`src/rtl/display_frame_gen.sv`:
```
// Randomised segment-selection frame generator: one LFSR step per segment,
// complete frames handed downstream over a valid/ready handshake.
module display_frame_gen #(
   parameter int NB_SEGMENTS = 28,
   parameter int FRAME_CNT_W = 8
) (
   input  logic                   clk,
   input  logic                   rst,
   input  logic                   start,
   input  logic                   abort,
   input  logic [15:0]            seed,
   input  logic [NB_SEGMENTS-1:0] msg,
   input  logic                   z,
   input  logic [1:0]             prob_mode,
   input  logic [FRAME_CNT_W-1:0] nb_frames,
   output logic                   busy,
   output logic                   frame_valid,
   input  logic                   frame_ready,
   output logic [NB_SEGMENTS-1:0] frame_seg,
   output logic [FRAME_CNT_W-1:0] frame_idx,
   output logic                   done,
   output logic [1:0]             dbg_state_o
);

   localparam int SEG_W = $clog2(NB_SEGMENTS);
   localparam logic [SEG_W-1:0] LAST_SEG = SEG_W'(NB_SEGMENTS - 1);

   typedef enum logic [1:0] {
      S_IDLE = 2'd0,
      S_GEN  = 2'd1,
      S_HOLD = 2'd2
   } state_t;

   state_t                 state_q, state_d;
   logic [15:0]            lfsr_q, lfsr_d;
   logic [SEG_W-1:0]       seg_cnt_q, seg_cnt_d;
   logic [NB_SEGMENTS-1:0] build_q, build_d;
   logic [NB_SEGMENTS-1:0] seg_q, seg_d;
   logic [FRAME_CNT_W-1:0] idx_q, idx_d;
   logic [NB_SEGMENTS-1:0] msg_q, msg_d;
   logic                   z_q, z_d;
   logic [1:0]             mode_q, mode_d;
   logic [FRAME_CNT_W-1:0] nb_q, nb_d;
   logic                   done_q, done_d;

   logic [15:0]            lfsr_nxt;
   logic [3:0]             thr;
   logic                   hit;
   logic                   seg_bit;
   logic [FRAME_CNT_W-1:0] idx_inc;
   logic                   is_last;

   // Handshake: a frame moves downstream on every rising clock edge where
   // frame_valid and frame_ready are both high; frame_seg/frame_idx are held
   // unchanged while frame_valid is high and frame_ready is low.
   always_comb begin
      state_d   = state_q;
      lfsr_d    = lfsr_q;
      seg_cnt_d = seg_cnt_q;
      build_d   = build_q;
      seg_d     = seg_q;
      idx_d     = idx_q;
      msg_d     = msg_q;
      z_d       = z_q;
      mode_d    = mode_q;
      nb_d      = nb_q;
      done_d    = 1'b0;

      lfsr_nxt = {lfsr_q[14:0], lfsr_q[15] ^ lfsr_q[13] ^ lfsr_q[12] ^ lfsr_q[10]};
      case (mode_q)
         2'b00:   thr = 4'd8;
         2'b01:   thr = 4'd11;
         2'b10:   thr = 4'd13;
         default: thr = 4'd14;
      endcase
      hit     = (lfsr_nxt[3:0] < thr);
      seg_bit = msg_q[seg_cnt_q] ? hit : (z_q & ~hit);
      idx_inc = idx_q + 1'b1;
      is_last = (nb_q != '0) && (idx_inc == nb_q);

      case (state_q)
         S_IDLE: begin
            if (start && !abort) begin
               lfsr_d    = (seed == 16'h0000) ? 16'h0001 : seed;
               msg_d     = msg;
               z_d       = z;
               mode_d    = prob_mode;
               nb_d      = nb_frames;
               seg_cnt_d = '0;
               idx_d     = '0;
               state_d   = S_GEN;
            end
         end
         S_GEN: begin
            lfsr_d            = lfsr_nxt;
            build_d[seg_cnt_q] = seg_bit;
            if (seg_cnt_q == LAST_SEG) begin
               // Publish the whole frame at once so frame_seg never shows a partial mask.
               seg_d     = build_d;
               seg_cnt_d = '0;
               state_d   = S_HOLD;
            end else begin
               seg_cnt_d = seg_cnt_q + 1'b1;
            end
         end
         S_HOLD: begin
            if (frame_ready) begin
               if (is_last) begin
                  done_d  = 1'b1;
                  state_d = S_IDLE;
               end else begin
                  idx_d   = idx_inc;
                  state_d = S_GEN;
               end
            end
         end
         default: state_d = S_IDLE;
      endcase

      if (abort) begin
         state_d = S_IDLE;
         done_d  = 1'b0;
      end
   end

   always_ff @(posedge clk or posedge rst) begin
      if (rst) begin
         state_q   <= S_IDLE;
         lfsr_q    <= 16'h0001;
         seg_cnt_q <= '0;
         build_q   <= '0;
         seg_q     <= '0;
         idx_q     <= '0;
         msg_q     <= '0;
         z_q       <= 1'b0;
         mode_q    <= 2'b00;
         nb_q      <= '0;
         done_q    <= 1'b0;
      end else begin
         state_q   <= state_d;
         lfsr_q    <= lfsr_d;
         seg_cnt_q <= seg_cnt_d;
         build_q   <= build_d;
         seg_q     <= seg_d;
         idx_q     <= idx_d;
         msg_q     <= msg_d;
         z_q       <= z_d;
         mode_q    <= mode_d;
         nb_q      <= nb_d;
         done_q    <= done_d;
      end
   end

   assign busy        = (state_q != S_IDLE);
   assign frame_valid = (state_q == S_HOLD);
   assign frame_seg   = seg_q;
   assign frame_idx   = idx_q;
   assign done        = done_q;
   assign dbg_state_o = state_q;

endmodule

```
`config.mk`:
```
export PLATFORM = ihp-sg13g2
export DESIGN_NAME = display_frame_gen
export DESIGN_NICKNAME = d
export VERILOG_FILES = /design/src/rtl/display_frame_gen.sv
export SDC_FILE = /design/constraint.sdc
export NUM_CORES = 1
export LEC_CHECK = 0
export CAP_MARGIN = 25
export CORE_ASPECT_RATIO = 0.5
export CORE_MARGIN = 25
export CORE_UTILIZATION = 50
export DETAILED_ROUTE_END_ITERATION = 10
export DONT_BUFFER_PORTS = 1
export PLACE_DENSITY_LB_ADDON = 0.2
export SYNTH_ARGS = -nofsm -noshare
export SYNTH_HDL_FRONTEND = slang
export SYNTH_SLANG_ARGS = --single-unit
```
`constraint.sdc`:
```
create_clock -name clk -period 8.3 [get_ports clk]
set_input_delay 0.83 -clock clk [delete_from_list [all_inputs] [get_ports clk]]
set_output_delay 0.83 -clock clk [all_outputs]
set_load 0.005 [all_outputs]
```
==> results of run 1 <==
## critical path, delay by kind of cell, from the launching register on
kind / cells / cell delay [ns]
DFF: 1 / 0.21
and+or+nand+nor: 1 / 0.25
buffers and inverters: 2 / 0.37
## stage by stage
step	hold slack (ns)	std cells	worst slack, ns	instance area [um2]
floorplan	0.2680	737	5.107	12560
CTS	0.2886	801	6.240	13920
global route	0.3198	801	6.100	13920
global placement	0.2860	750	5.969	12410
finish	0.2900	801	6.279	13920
detailed placement	0.2902	750	5.938	12410
## routing by layer
metal   wire length [um]  track usage  vias up  share of wire
Metal1                 -            -     2801              -
Metal2             13350       0.1911     2541           0.52
Metal3             11410       0.1213      108           0.45
Metal4               862     0.002942        2          0.034
Metal5                 6            0        -        0.00023
## path summary, 6_finish.rpt
kind                           startpoint       endpoint
min reg2reg                   build_q[19]  frame_seg[19]
max reg2reg                  seg_cnt_q[1]  frame_seg[21]
max in group asynchronous             rst  frame_seg[24]
min                           build_q[19]  frame_seg[19]
min in group asynchronous             rst   frame_idx[5]
max                        dbg_state_o[1]    frame_valid
## cell type report
cell class | count | share of cell area
Clock buffer | 49 | 0.1080
Clock inverter | 2 | 0.0007820
Inverter | 35 | 0.01381
Multi-Input combinational cell | 508 | 0.3918
Sequential cell | 126 | 0.4434
Timing Repair Buffer | 81 | 0.04223
## power by group
| group | switching [uW] | internal [uW] |
|---|---|---|
| registers | 31.4 | 907 |
| clock network | 231 | 571 |
| logic | 126 | 84.4 |
## layout by cell type, fill, tap and decap left out
cell type and count:
xnor2_1 7, nor3_2 1, nand4_1 28, nand2_2 2, nor2b_1 9, xor2_1 1
or4_1 2, a221oi_1 8, nand3b_1 3, a21oi_1 23, nor2_2 3, o21ai_1 73
inv_1 36, dfrbpq_1 126, nor2b_2 1, nand2_1 112, buf_16 16, or2_2 1
and4_2 1, a22oi_1 3, inv_2 1, nand2b_1 14, or3_1 1, nor4_2 2
and4_1 2, or2_1 7, nor3_1 36, buf_8 33, mux2_1 75, mux4_1 3
or4_2 2, nand3_1 47, buf_1 81, a21o_1 9, nor4_1 11, nor2_1 11
and2_1 10
## cells by family (layout without fill, tap and decap cells)
| group | Yosys count | after routing | share of synthesized area |
|---|---|---|---|
| buffers and inverters | 103 | 167 | 0.07399 |
| xor gates and xnor gates | 8 | 8 | 0.009249 |
| muxes | 78 | 78 | 0.1175 |
| AOI/OAI and AO/OA | 116 | 116 | 0.09031 |
| DFF | 126 | 126 | 0.4916 |
| and+or+nand+nor | 306 | 306 | 0.2173 |
## state kept, by name (all words and copies together), names as in the netlist
signal       flops
build_q         27
nb_q             8
done             1
frame_seg       28
lfsr_q          16
frame_idx        8
z_q              1
seg_cnt_q        5
msg_q           28
dbg_state_o      2
mode_q           2
## cells in the mapped netlist
library cell / number / share of area
and2_1: 10 / 0.0072
dfrbpq_1: 126 / 0.49
nand2_1: 112 / 0.065
buf_1: 29 / 0.017
buf_16: 2 / 0.0072
nand3_1: 47 / 0.034
o21ai_1: 73 / 0.053
nor4_1: 11 / 0.0095
or4_2: 2 / 0.0026
a22oi_1: 3 / 0.0026
buf_4: 13 / 0.015
a21o_1: 9 / 0.0091
xor2_1: 1 / 0.0012
a221oi_1: 8 / 0.0092
buf_8: 2 / 0.0038
and4_1: 2 / 0.0023
or2_2: 1 / 0.00087
nand2b_1: 14 / 0.010
nor2b_1: 9 / 0.0065
inv_1: 34 / 0.015
nand4_1: 28 / 0.024
xnor2_1: 7 / 0.0081
and4_2: 1 / 0.0013
or3_1: 1 / 0.0010
or2_1: 7 / 0.0051
nor2_1: 11 / 0.0064
inv_2: 1 / 0.00058
or4_1: 2 / 0.0023
nor2_2: 3 / 0.0026
a21oi_1: 23 / 0.017
nand2_2: 2 / 0.0017
nor4_2: 2 / 0.0035
nor2b_2: 1 / 0.0010
nand3b_1: 3 / 0.0030
mux2_1: 75 / 0.11
nor3_1: 36 / 0.026
buf_2: 22 / 0.016
nor3_2: 1 / 0.0013
mux4_1: 3 / 0.0091
==> run metrics, run 1 <==
CTS H-Tree Depth 5; Total Power 1951 uW; pin count of the biggest net entering global routing 17; actual slew at the worst max-slew pin 0.4075 ns; FP Rows 29; status finished with violations; final core utilization 0.5690; via/cell ratio 6.806; Initial DRT Pass Iterations 4; Core Area 24,470 um2; worst-case clock buffer depth 3; GP Congestion 0.4739; WL per Instance 31.99 um; number of max-cap violations 0; RSZ-0062 raised after global routing no; CTS root buf buf_8; final antenna-violating net count 0; Via Count 5,452; multi-input logic area 5454 um2; Critical Path RT 7.47 ns; Final #Nets 861; Final setup violation count 0; Worst slew margin 0.8375; Final period util 0.2434; crit path max-delay cell type nand2_1; Clk Latency, worst-skew pair 0.36 ns; Residual DRC 0; chip width 274.1 um; Post-CTS Hold Buffers 0; number of global-route vias before repair 5,695; Seq/Total Area, Yosys 0.4916; Power Dens Cells 140.1 nW/um2; layout cell share with drive strength beyond 1 0.07865; Post-Route WL 25.62 mm; CP startpoint kind register; Hold Fails Final Rpt 0; tap cells 0; crit-path max FO 7; clock transition at the registers of the reported paths 0.02 ns; first-pass GRT wire length 40.19 mm; Max stage delay on crit path 0.25 ns; Cell Area, Synth 12,560 um2; post-synthesis cell type count 39; maximum vdd ir drop 2.486 mV; Hold Path Cell Cnt 2; Pleak 0.7531 uW; TNS Setup 0 ns; die area 44,420 um2; synthesized area per cell 17.04 um2; initial cell density of the core 0.5132; fin crit period 2.021 ns; port bufs 0; fmax 494.9 MHz; critical path type register to output pin; Sink Count 126; Sequential cell area 6173 um2; Crit. End Element output pin; initial antenna violation count 0; Area Growth Syn to Fin 10.88%; Fillers 1,287; CTS tree done; Clock Skew 0.004900 ns; die height 162.1 um; Critical Path, Cell by Cell buf_1 -> nand2_1 -> inv_2; DRT iter0 DRCs 385; # IOs 101; GRT Total Usage 0.07674; YS warnings 1; total gr overflow 0; CTS resizes 0; # Post-CTS Setup Buffers 0; Worst Reg-to-Reg Cells 8; Syn Inst Count 737; hold crit path type register to register; synthesized net count 797; arrival time worst endpoint 1.19 ns; Worst R2R Setup Slack 6.29 ns; synthesized flop and latch total 126; pins over their fanout limit 1; TritonCTS Buffers 49; ant diodes 0; Slew Viols, Final 0; DP HPWL 19.63 mm; failing checks max-fanout violations
(Power assumes the default switching activity.)
==> run 2: changes to the inputs <==
--- a/config.mk
+++ b/config.mk
@@ -5,6 +5,7 @@
 export SDC_FILE = /design/constraint.sdc
 export NUM_CORES = 1
 export LEC_CHECK = 0
+export ABC_AREA = 1
 export CAP_MARGIN = 25
 export CORE_ASPECT_RATIO = 0.5
 export CORE_MARGIN = 25
==> constraint.sdc (replaced) <==
create_clock -name clk -period 1.9 [get_ports clk]
set_input_delay 0.19 -clock clk [delete_from_list [all_inputs] [get_ports clk]]
set_output_delay 0.19 -clock clk [all_outputs]
set_load 0.005 [all_outputs]
==> run metrics, run 2 <==
status finished with violations (unchanged); failing checks max-fanout violations (unchanged); # IOs 101 (unchanged); Flop pwr share 0.460 (was 0.481); Sink Count 126 (unchanged); synthesized flop and latch total 126 (unchanged); final worst setup slack 0.2123 ns (was 6.279 ns); Metal3 WL post-DR 10.38 mm (was 11.41 mm); YS warnings 1 (unchanged); RSZ-0062 raised after global routing no (unchanged); Initial DRT Pass Iterations 4 (unchanged); chip width 270.8 um (was 274.1 um); WL per Instance 26.21 um (was 31.99 um); TNS Setup 0 ns (unchanged); Pleak 0.6631 uW (was 0.7531 uW); most instantiated cells after synthesis nand2_1, dfrbpq_1, nor2_1 (was dfrbpq_1, nand2_1, mux2_1); Min-Delay Startpoint seed[4] (was build_q[19]); synthesized net count 833 (was 797); Critical Path RT 2.14 ns (was 7.47 ns); Sequential cell area 6173 um2 (unchanged); GP Congestion 0.5037 (was 0.4739); Final #Nets 977 (was 861); pre-CTS WS 0.2240 ns (was 5.938 ns); pins over their fanout limit 1 (unchanged); ant diodes 0 (unchanged); pin count of the biggest net entering global routing 17 (unchanged); Post-CTS Hold Buffers 55 (was 0); number of max-cap violations 0 (unchanged); initial antenna violation count 0 (unchanged); crit-path max FO 8 (was 7); CP startpoint kind register (unchanged); Crit. End Element register (was output pin); Clk Latency, worst-skew pair 0.36 ns (about the same); hold crit path type input pin to register (was register to register); Hold Path End lfsr_q[4] (was frame_seg[19]); most frequent cells in the layout nand2_1, dfrbpq_1, nor2_1 (was dfrbpq_1, nand2_1, buf_1); routed wl Metal4 554 um (was 862 um); initial cell density of the core 0.5226 (was 0.5132); Synth area leaders dfrbpq_1, nand2_1, nor2_1, nand3_1, mux2_1 (was dfrbpq_1, mux2_1, nand2_1, o21ai_1, nand3_1); Most used DFF post-synth dfrbpq_1 (unchanged); Worst slew margin 0.8329 (was 0.8375); Clk pwr share 0.346 (was 0.411); synthesized area per cell 15.77 um2 (was 17.04 um2); post-synthesis cell type count 35 (was 39); CTS root buf buf_8 (unchanged); DRT Metal2 WL 13.10 mm (was 13.35 mm); number of global-route vias before repair 5,821 (was 5,695); TritonCTS Buffers 49 (unchanged); worst reg2reg startpoint seg_cnt_q[1] (unchanged); clock transition at the registers of the reported paths 0.02 ns (about the same); Seq/Total Area, Yosys 0.5065 (was 0.4916); CTS H-Tree Depth 5 (unchanged); Cell Area, Synth 12,190 um2 (was 12,560 um2); Layout Cells excl Fill 917 (was 801); CTS resizes 0 (unchanged); Post-Route WL 24.03 mm (was 25.62 mm); switch share 0.2351 (was 0.1991); fin crit period 1.688 ns; fmax 592.5 MHz; placed insts 811 (was 750); Final period util 0.8882; DRT iter0 DRCs 303 (was 385); CTS tree done (unchanged); cell with the most instances after synthesis nand2_1 (was dfrbpq_1); worst-case clock buffer depth 3 (unchanged); post-synth top area cell dfrbpq_1 (unchanged); first-pass GRT wire length 38.07 mm (was 40.19 mm); Slew Viols, Final 0 (unchanged); final antenna-violating net count 0 (unchanged); Top Metal Used Metal4 (was Metal5); Fillers 1,147 (was 1,287); sw power 2372 uW (was 388.3 uW); die height 160.4 um (was 162.1 um); port bufs 0 (unchanged); Via Count 5,452 (unchanged); Hold Path Cell Cnt 2 (unchanged); multi-input logic area 5098 um2 (was 5454 um2); GRT Total Usage 0.07416 (was 0.07674); via/cell ratio 5.945 (was 6.806); die area 43,430 um2 (was 44,420 um2); maximum vdd ir drop 28.53 mV (was 2.486 mV); Clock Skew 0.007476 ns (was 0.004900 ns); Worst Setup SP seg_cnt_q[1] (was dbg_state_o[1]); Residual DRC 0 (unchanged); Syn Inst Count 773 (was 737); Power Dens Cells 694.1 nW/um2 (was 140.1 nW/um2); FP Rows 28 (was 29); layout cell share with drive strength beyond 1 0.1341 (was 0.07865); Hold Fails Final Rpt 0 (unchanged); tap cells 0 (unchanged); arrival time worst endpoint 1.93 ns (was 1.19 ns); Comb power frac 0.194 (was 0.108); Final setup violation count 0 (unchanged); actual slew at the worst max-slew pin 0.4189 ns (was 0.4075 ns); # Post-CTS Setup Buffers 0 (unchanged); total gr overflow 0 (unchanged); cell internal pwr 7718 uW (was 1562 uW); Worst Reg-to-Reg Cells 16 (was 8); Reg-to-Reg End build_q[6] (was frame_seg[21]); DP HPWL 17.86 mm (was 19.63 mm); critical path type register to register (was register to output pin); Worst R2R Setup Slack 0.21 ns (was 6.29 ns); Core Area 23,320 um2 (was 24,470 um2); leading cell type in the layout, fill and taps excluded nand2_1 (was dfrbpq_1); Synth top area share 0.5065 (was 0.4916); Area Growth Syn to Fin 19.28% (was 10.88%)
[run 2: cell count changes after synthesis, moves of 25 or more]
cell     before  now
nor2_1       11   95
nand2_1     112  170
o21ai_1      73   20
mux2_1       75   24
nand2_2       2   34
nand4_1      28    3
nor3_1       36   11
[run 2: power by group through the flow]
stage          Combinational [uW]  Clock, uW  Sequential [uW]
2_1_floorplan                1800          0             4570
3_3_place_gp                 1820          0             4650
3_5_place_dp                 1860          0             4660
4_1_cts                      1940       3510             4640
5_1_grt                      2170       3670             4680
6_report                     1960       3490             4640
[run 2: how the worst max path moves through the flow]
stage / endpoint / slack [ns] / depth (start not counted)
floorplan: build_q[0] / 0.40 / 1
global placement: build_q[1] / 0.30 / 16
detailed placement: build_q[2] / 0.22 / 16
CTS: frame_seg[2] / 0.23 / 16
global route: build_q[6] / 0.07 / 16
finish: build_q[6] / 0.21 / 16
[run 2: routing by layer]
metal   vias up  global-route usage
Metal5        -                   0
Metal4        0           0.0008940
Metal3       87              0.1187
Metal2     2496              0.1838
Metal1     2869                   -
[run 2: per-stage QoR]
| step | power (uW) | hold WS (ns) | cell area (um2) | util |
|---|---|---|---|---|
| 6_report | 10090 | 0.02229 | 14540 | 0.6234 |
| 5_1_grt | 10530 | 0.007267 | 14540 | 0.6234 |
| 4_1_cts | 10090 | 0.003562 | 14540 | 0.6234 |
| 3_5_place_dp | 6521 | 0.2550 | 12120 | 0.5199 |
| 3_3_place_gp | 6473 | 0.2537 | 12120 | 0.5199 |
| 2_1_floorplan | 6370 | 0.2488 | 12190 | - |
[run 2: cell families (layout without fill, tap and decap cells)]
family                 Yosys count  after routing  share of synthesized area
buffers and inverters           82            226                    0.07518
XOR/XNOR                        15             15                    0.01787
flip-flops                     126            126                     0.5065
AND/OR/NAND/NOR                465            465                     0.3182
multiplexers                    24             24                    0.03573
AO/OA/AOI/OAI                   61             61                    0.04659
[run 2: worst max-delay path: stages (launching register included)]
cell and delay, ns:
dfrbpq_1 0.28, nand2_2 0.08, buf_2 0.14, nor2_1 0.05, nor2_1 0.07, nand2_1 0.06
nand2_1 0.04, nand2_1 0.07, nor2_2 0.06, nand2_1 0.05, nand2b_1 0.09, nand2_2 0.09
buf_4 0.14, buf_1 0.15, nand2_2 0.07, nand3_1 0.04, nand2_1 0.05
[run 2: layout make-up]
class                           instances  share of cell area
Timing Repair Buffer                  131              0.1020
Clock inverter                          2           0.0007489
Clock buffer                           49              0.1035
Inverter                               44             0.01847
Multi-Input combinational cell        565              0.3507
Sequential cell                       126              0.4246
==> run 3: changes to the inputs <==
--- a/config.mk
+++ b/config.mk
@@ -8,7 +8,6 @@
 export ABC_AREA = 1
 export CAP_MARGIN = 25
 export CORE_ASPECT_RATIO = 0.5
-export CORE_MARGIN = 25
 export CORE_UTILIZATION = 50
 export DETAILED_ROUTE_END_ITERATION = 10
 export DONT_BUFFER_PORTS = 1
==> constraint.sdc (replaced) <==
create_clock -name clk -period 2.07 [get_ports clk]
set_input_delay 0.207 -clock clk [delete_from_list [all_inputs] [get_ports clk]]
set_output_delay 0.207 -clock clk [all_outputs]
set_load 0.005 [all_outputs]
==> run metrics, run 3 (synthesis gave the netlist of run 2 again) <==
status finished with violations (unchanged); failing checks max-fanout violations (unchanged); final hold slack 0.02733 ns (was 0.02229 ns); sw power 2132 uW (was 2372 uW); FP Rows 28 (unchanged); DP HPWL 17.06 mm (was 17.86 mm); Via Count 5,348 (was 5,452); leading cell type in the layout, fill and taps excluded nand2_1 (unchanged); Post-Route WL 23.06 mm (was 24.03 mm); cell internal pwr 7047 uW (was 7718 uW); pin count of the biggest net entering global routing 17 (unchanged); Critical Path RT 2.31 ns (was 2.14 ns); # IOs 101 (unchanged); first-pass GRT wire length 36.51 mm (was 38.07 mm); tap cells 0 (unchanged); Clk Latency, worst-skew pair 0.37 ns (was 0.36 ns); number of max-cap violations 0 (unchanged); hold crit path type input pin to register (unchanged); pre-CTS WS 0.3583 ns (was 0.2240 ns); Core Area 23,320 um2 (unchanged); worst-case clock buffer depth 3 (unchanged); number of global-route vias before repair 5,561 (was 5,821); Metal3 WL post-DR 10.03 mm (was 10.38 mm); placed insts 808 (was 811); Pleak 0.6621 uW (was 0.6631 uW); Clk pwr share 0.349 (was 0.346); Final period util 0.9267 (was 0.8882); Area Growth Syn to Fin 18.89% (was 19.28%); Final #Nets 974 (was 977); die height 145.4 um (was 160.4 um); final instance area 14,490 um2 (was 14,540 um2); via/cell ratio 5.851 (was 5.945); Residual DRC 0 (unchanged); clock transition at the registers of the reported paths 0.02 ns (about the same); Flop pwr share 0.464 (was 0.460); fin crit period 1.918 ns (was 1.688 ns); most frequent cells in the layout nand2_1, dfrbpq_1, nor2_1 (unchanged); Slew Viols, Final 0 (unchanged); switch share 0.2322 (was 0.2351); total gr overflow 0 (unchanged); TritonCTS Buffers 49 (unchanged); port bufs 0 (unchanged); post-placement cell area 12,100 um2 (was 12,120 um2); CTS tree done (unchanged); ant diodes 0 (unchanged); actual slew at the worst max-slew pin 0.3380 ns (was 0.4189 ns); CP startpoint kind register (unchanged); GRT Total Usage 0.08303 (was 0.07416); CTS root buf buf_8 (unchanged); Final setup violation count 0 (unchanged); DRT Metal2 WL 12.54 mm (was 13.10 mm); Comb power frac 0.187 (was 0.194); GP Congestion 0.5274 (was 0.5037); Worst slew margin 0.8652 (was 0.8329); chip width 255.8 um (was 270.8 um); final antenna-violating net count 0 (unchanged); Crit. End Element register (unchanged); Layout Cells excl Fill 914 (was 917); Hold Fails Final Rpt 0 (unchanged); DRT iter0 DRCs 252 (was 303); final worst setup slack 0.1517 ns (was 0.2123 ns); arrival time worst endpoint 2.16 ns (was 1.93 ns); Power Dens Cells 633.5 nW/um2 (was 694.1 nW/um2); initial cell density of the core 0.5226 (unchanged); layout cell share with drive strength beyond 1 0.1335 (was 0.1341); crit-path max FO 8 (unchanged); maximum vdd ir drop 9.403 mV (was 28.53 mV); Clock Skew 0.01141 ns (was 0.007476 ns); TNS Setup 0 ns (unchanged); pins over their fanout limit 1 (unchanged); WL per Instance 25.23 um (was 26.21 um); fmax 521.3 MHz (was 592.5 MHz); die area 37,190 um2 (was 43,430 um2); Initial DRT Pass Iterations 4 (unchanged); CTS H-Tree Depth 5 (unchanged); routed wl Metal4 425 um (was 554 um); critical path type register to register (unchanged); Sink Count 126 (unchanged); initial antenna violation count 0 (unchanged); Fillers 1,155 (was 1,147); RSZ-0062 raised after global routing no (unchanged)
[run 3: cell count changes in the layout (fill, tap and decap cells not counted)]
cell and delta:
buf_8 +1, dlygate4sd3_1 -3, buf_1 +1, buf_4 -2
[run 3: metal layers]
layer	share of wire	GRT usage	vias up
Metal3	0.43	0.1355	79
Metal1	-	-	2867
Metal5	0.0029	0	-
Metal2	0.54	0.2034	2397
Metal4	0.018	0	5
[run 3: worst paths after layout]
kind | startpoint | endpoint | slack, ns | cells after the start
worst max-delay path | frame_idx[0] | done | 0.15 | 12
worst min-delay path | seed[9] | lfsr_q[9] | 0.03 | 2
worst max register to register | frame_idx[0] | done | 0.15 | 12
max in group asynchronous | rst | done | 1.38 | 4
min in group asynchronous | rst | build_q[13] | 0.15 | 2
worst min register to register | build_q[21] | build_q[21] | 0.29 | 2
[run 3: power groups by stage]
stage	Clock (uW)	Combinational, uW	Sequential (uW)
global placement	0	1620	4270
CTS	3240	1720	4260
finish	3210	1710	4260
floorplan	0	1650	4200
detailed placement	0	1650	4280
global route	3370	1930	4310
[run 3: timing repair]
item	4_1_cts	5_1_grt
setup endpoints to repair	0	1
setup buffers	0	3
endpoints found under the hold margin	51	2
hold buffers	50	2
resized for setup	0	0
[run 3: stage by stage]
stage / utilization / power, uW
2_1_floorplan: - / 5847
3_3_place_gp: 0.5188 / 5892
3_5_place_dp: 0.5188 / 5934
4_1_cts: 0.6187 / 9216
5_1_grt: 0.6214 / 9613
6_report: 0.6214 / 9180
[run 3: layout make-up]
cell class                 instances  area [um2]  share of cell area
sequential                       126        6173              0.4260
multi-input combinational        565        5098              0.3519
clock buffer                      49        1504              0.1038
timing repair buffer             128        1435             0.09905
inverter                          44       268.5             0.01853
clock inverter                     2       10.89           0.0007513
[run 3: critical path, stage by stage (launching register included)]
cell	delay, ns
dfrbpq_1	0.27
buf_1	0.14
nand4_1	0.17
nand2_1	0.10
xnor2_1	0.07
nor2_1	0.08
nand3_1	0.09
nor2_1	0.07
nand3_1	0.09
buf_4	0.11
buf_1	0.12
nor4_2	0.09
dlygate4sd3_1	0.39
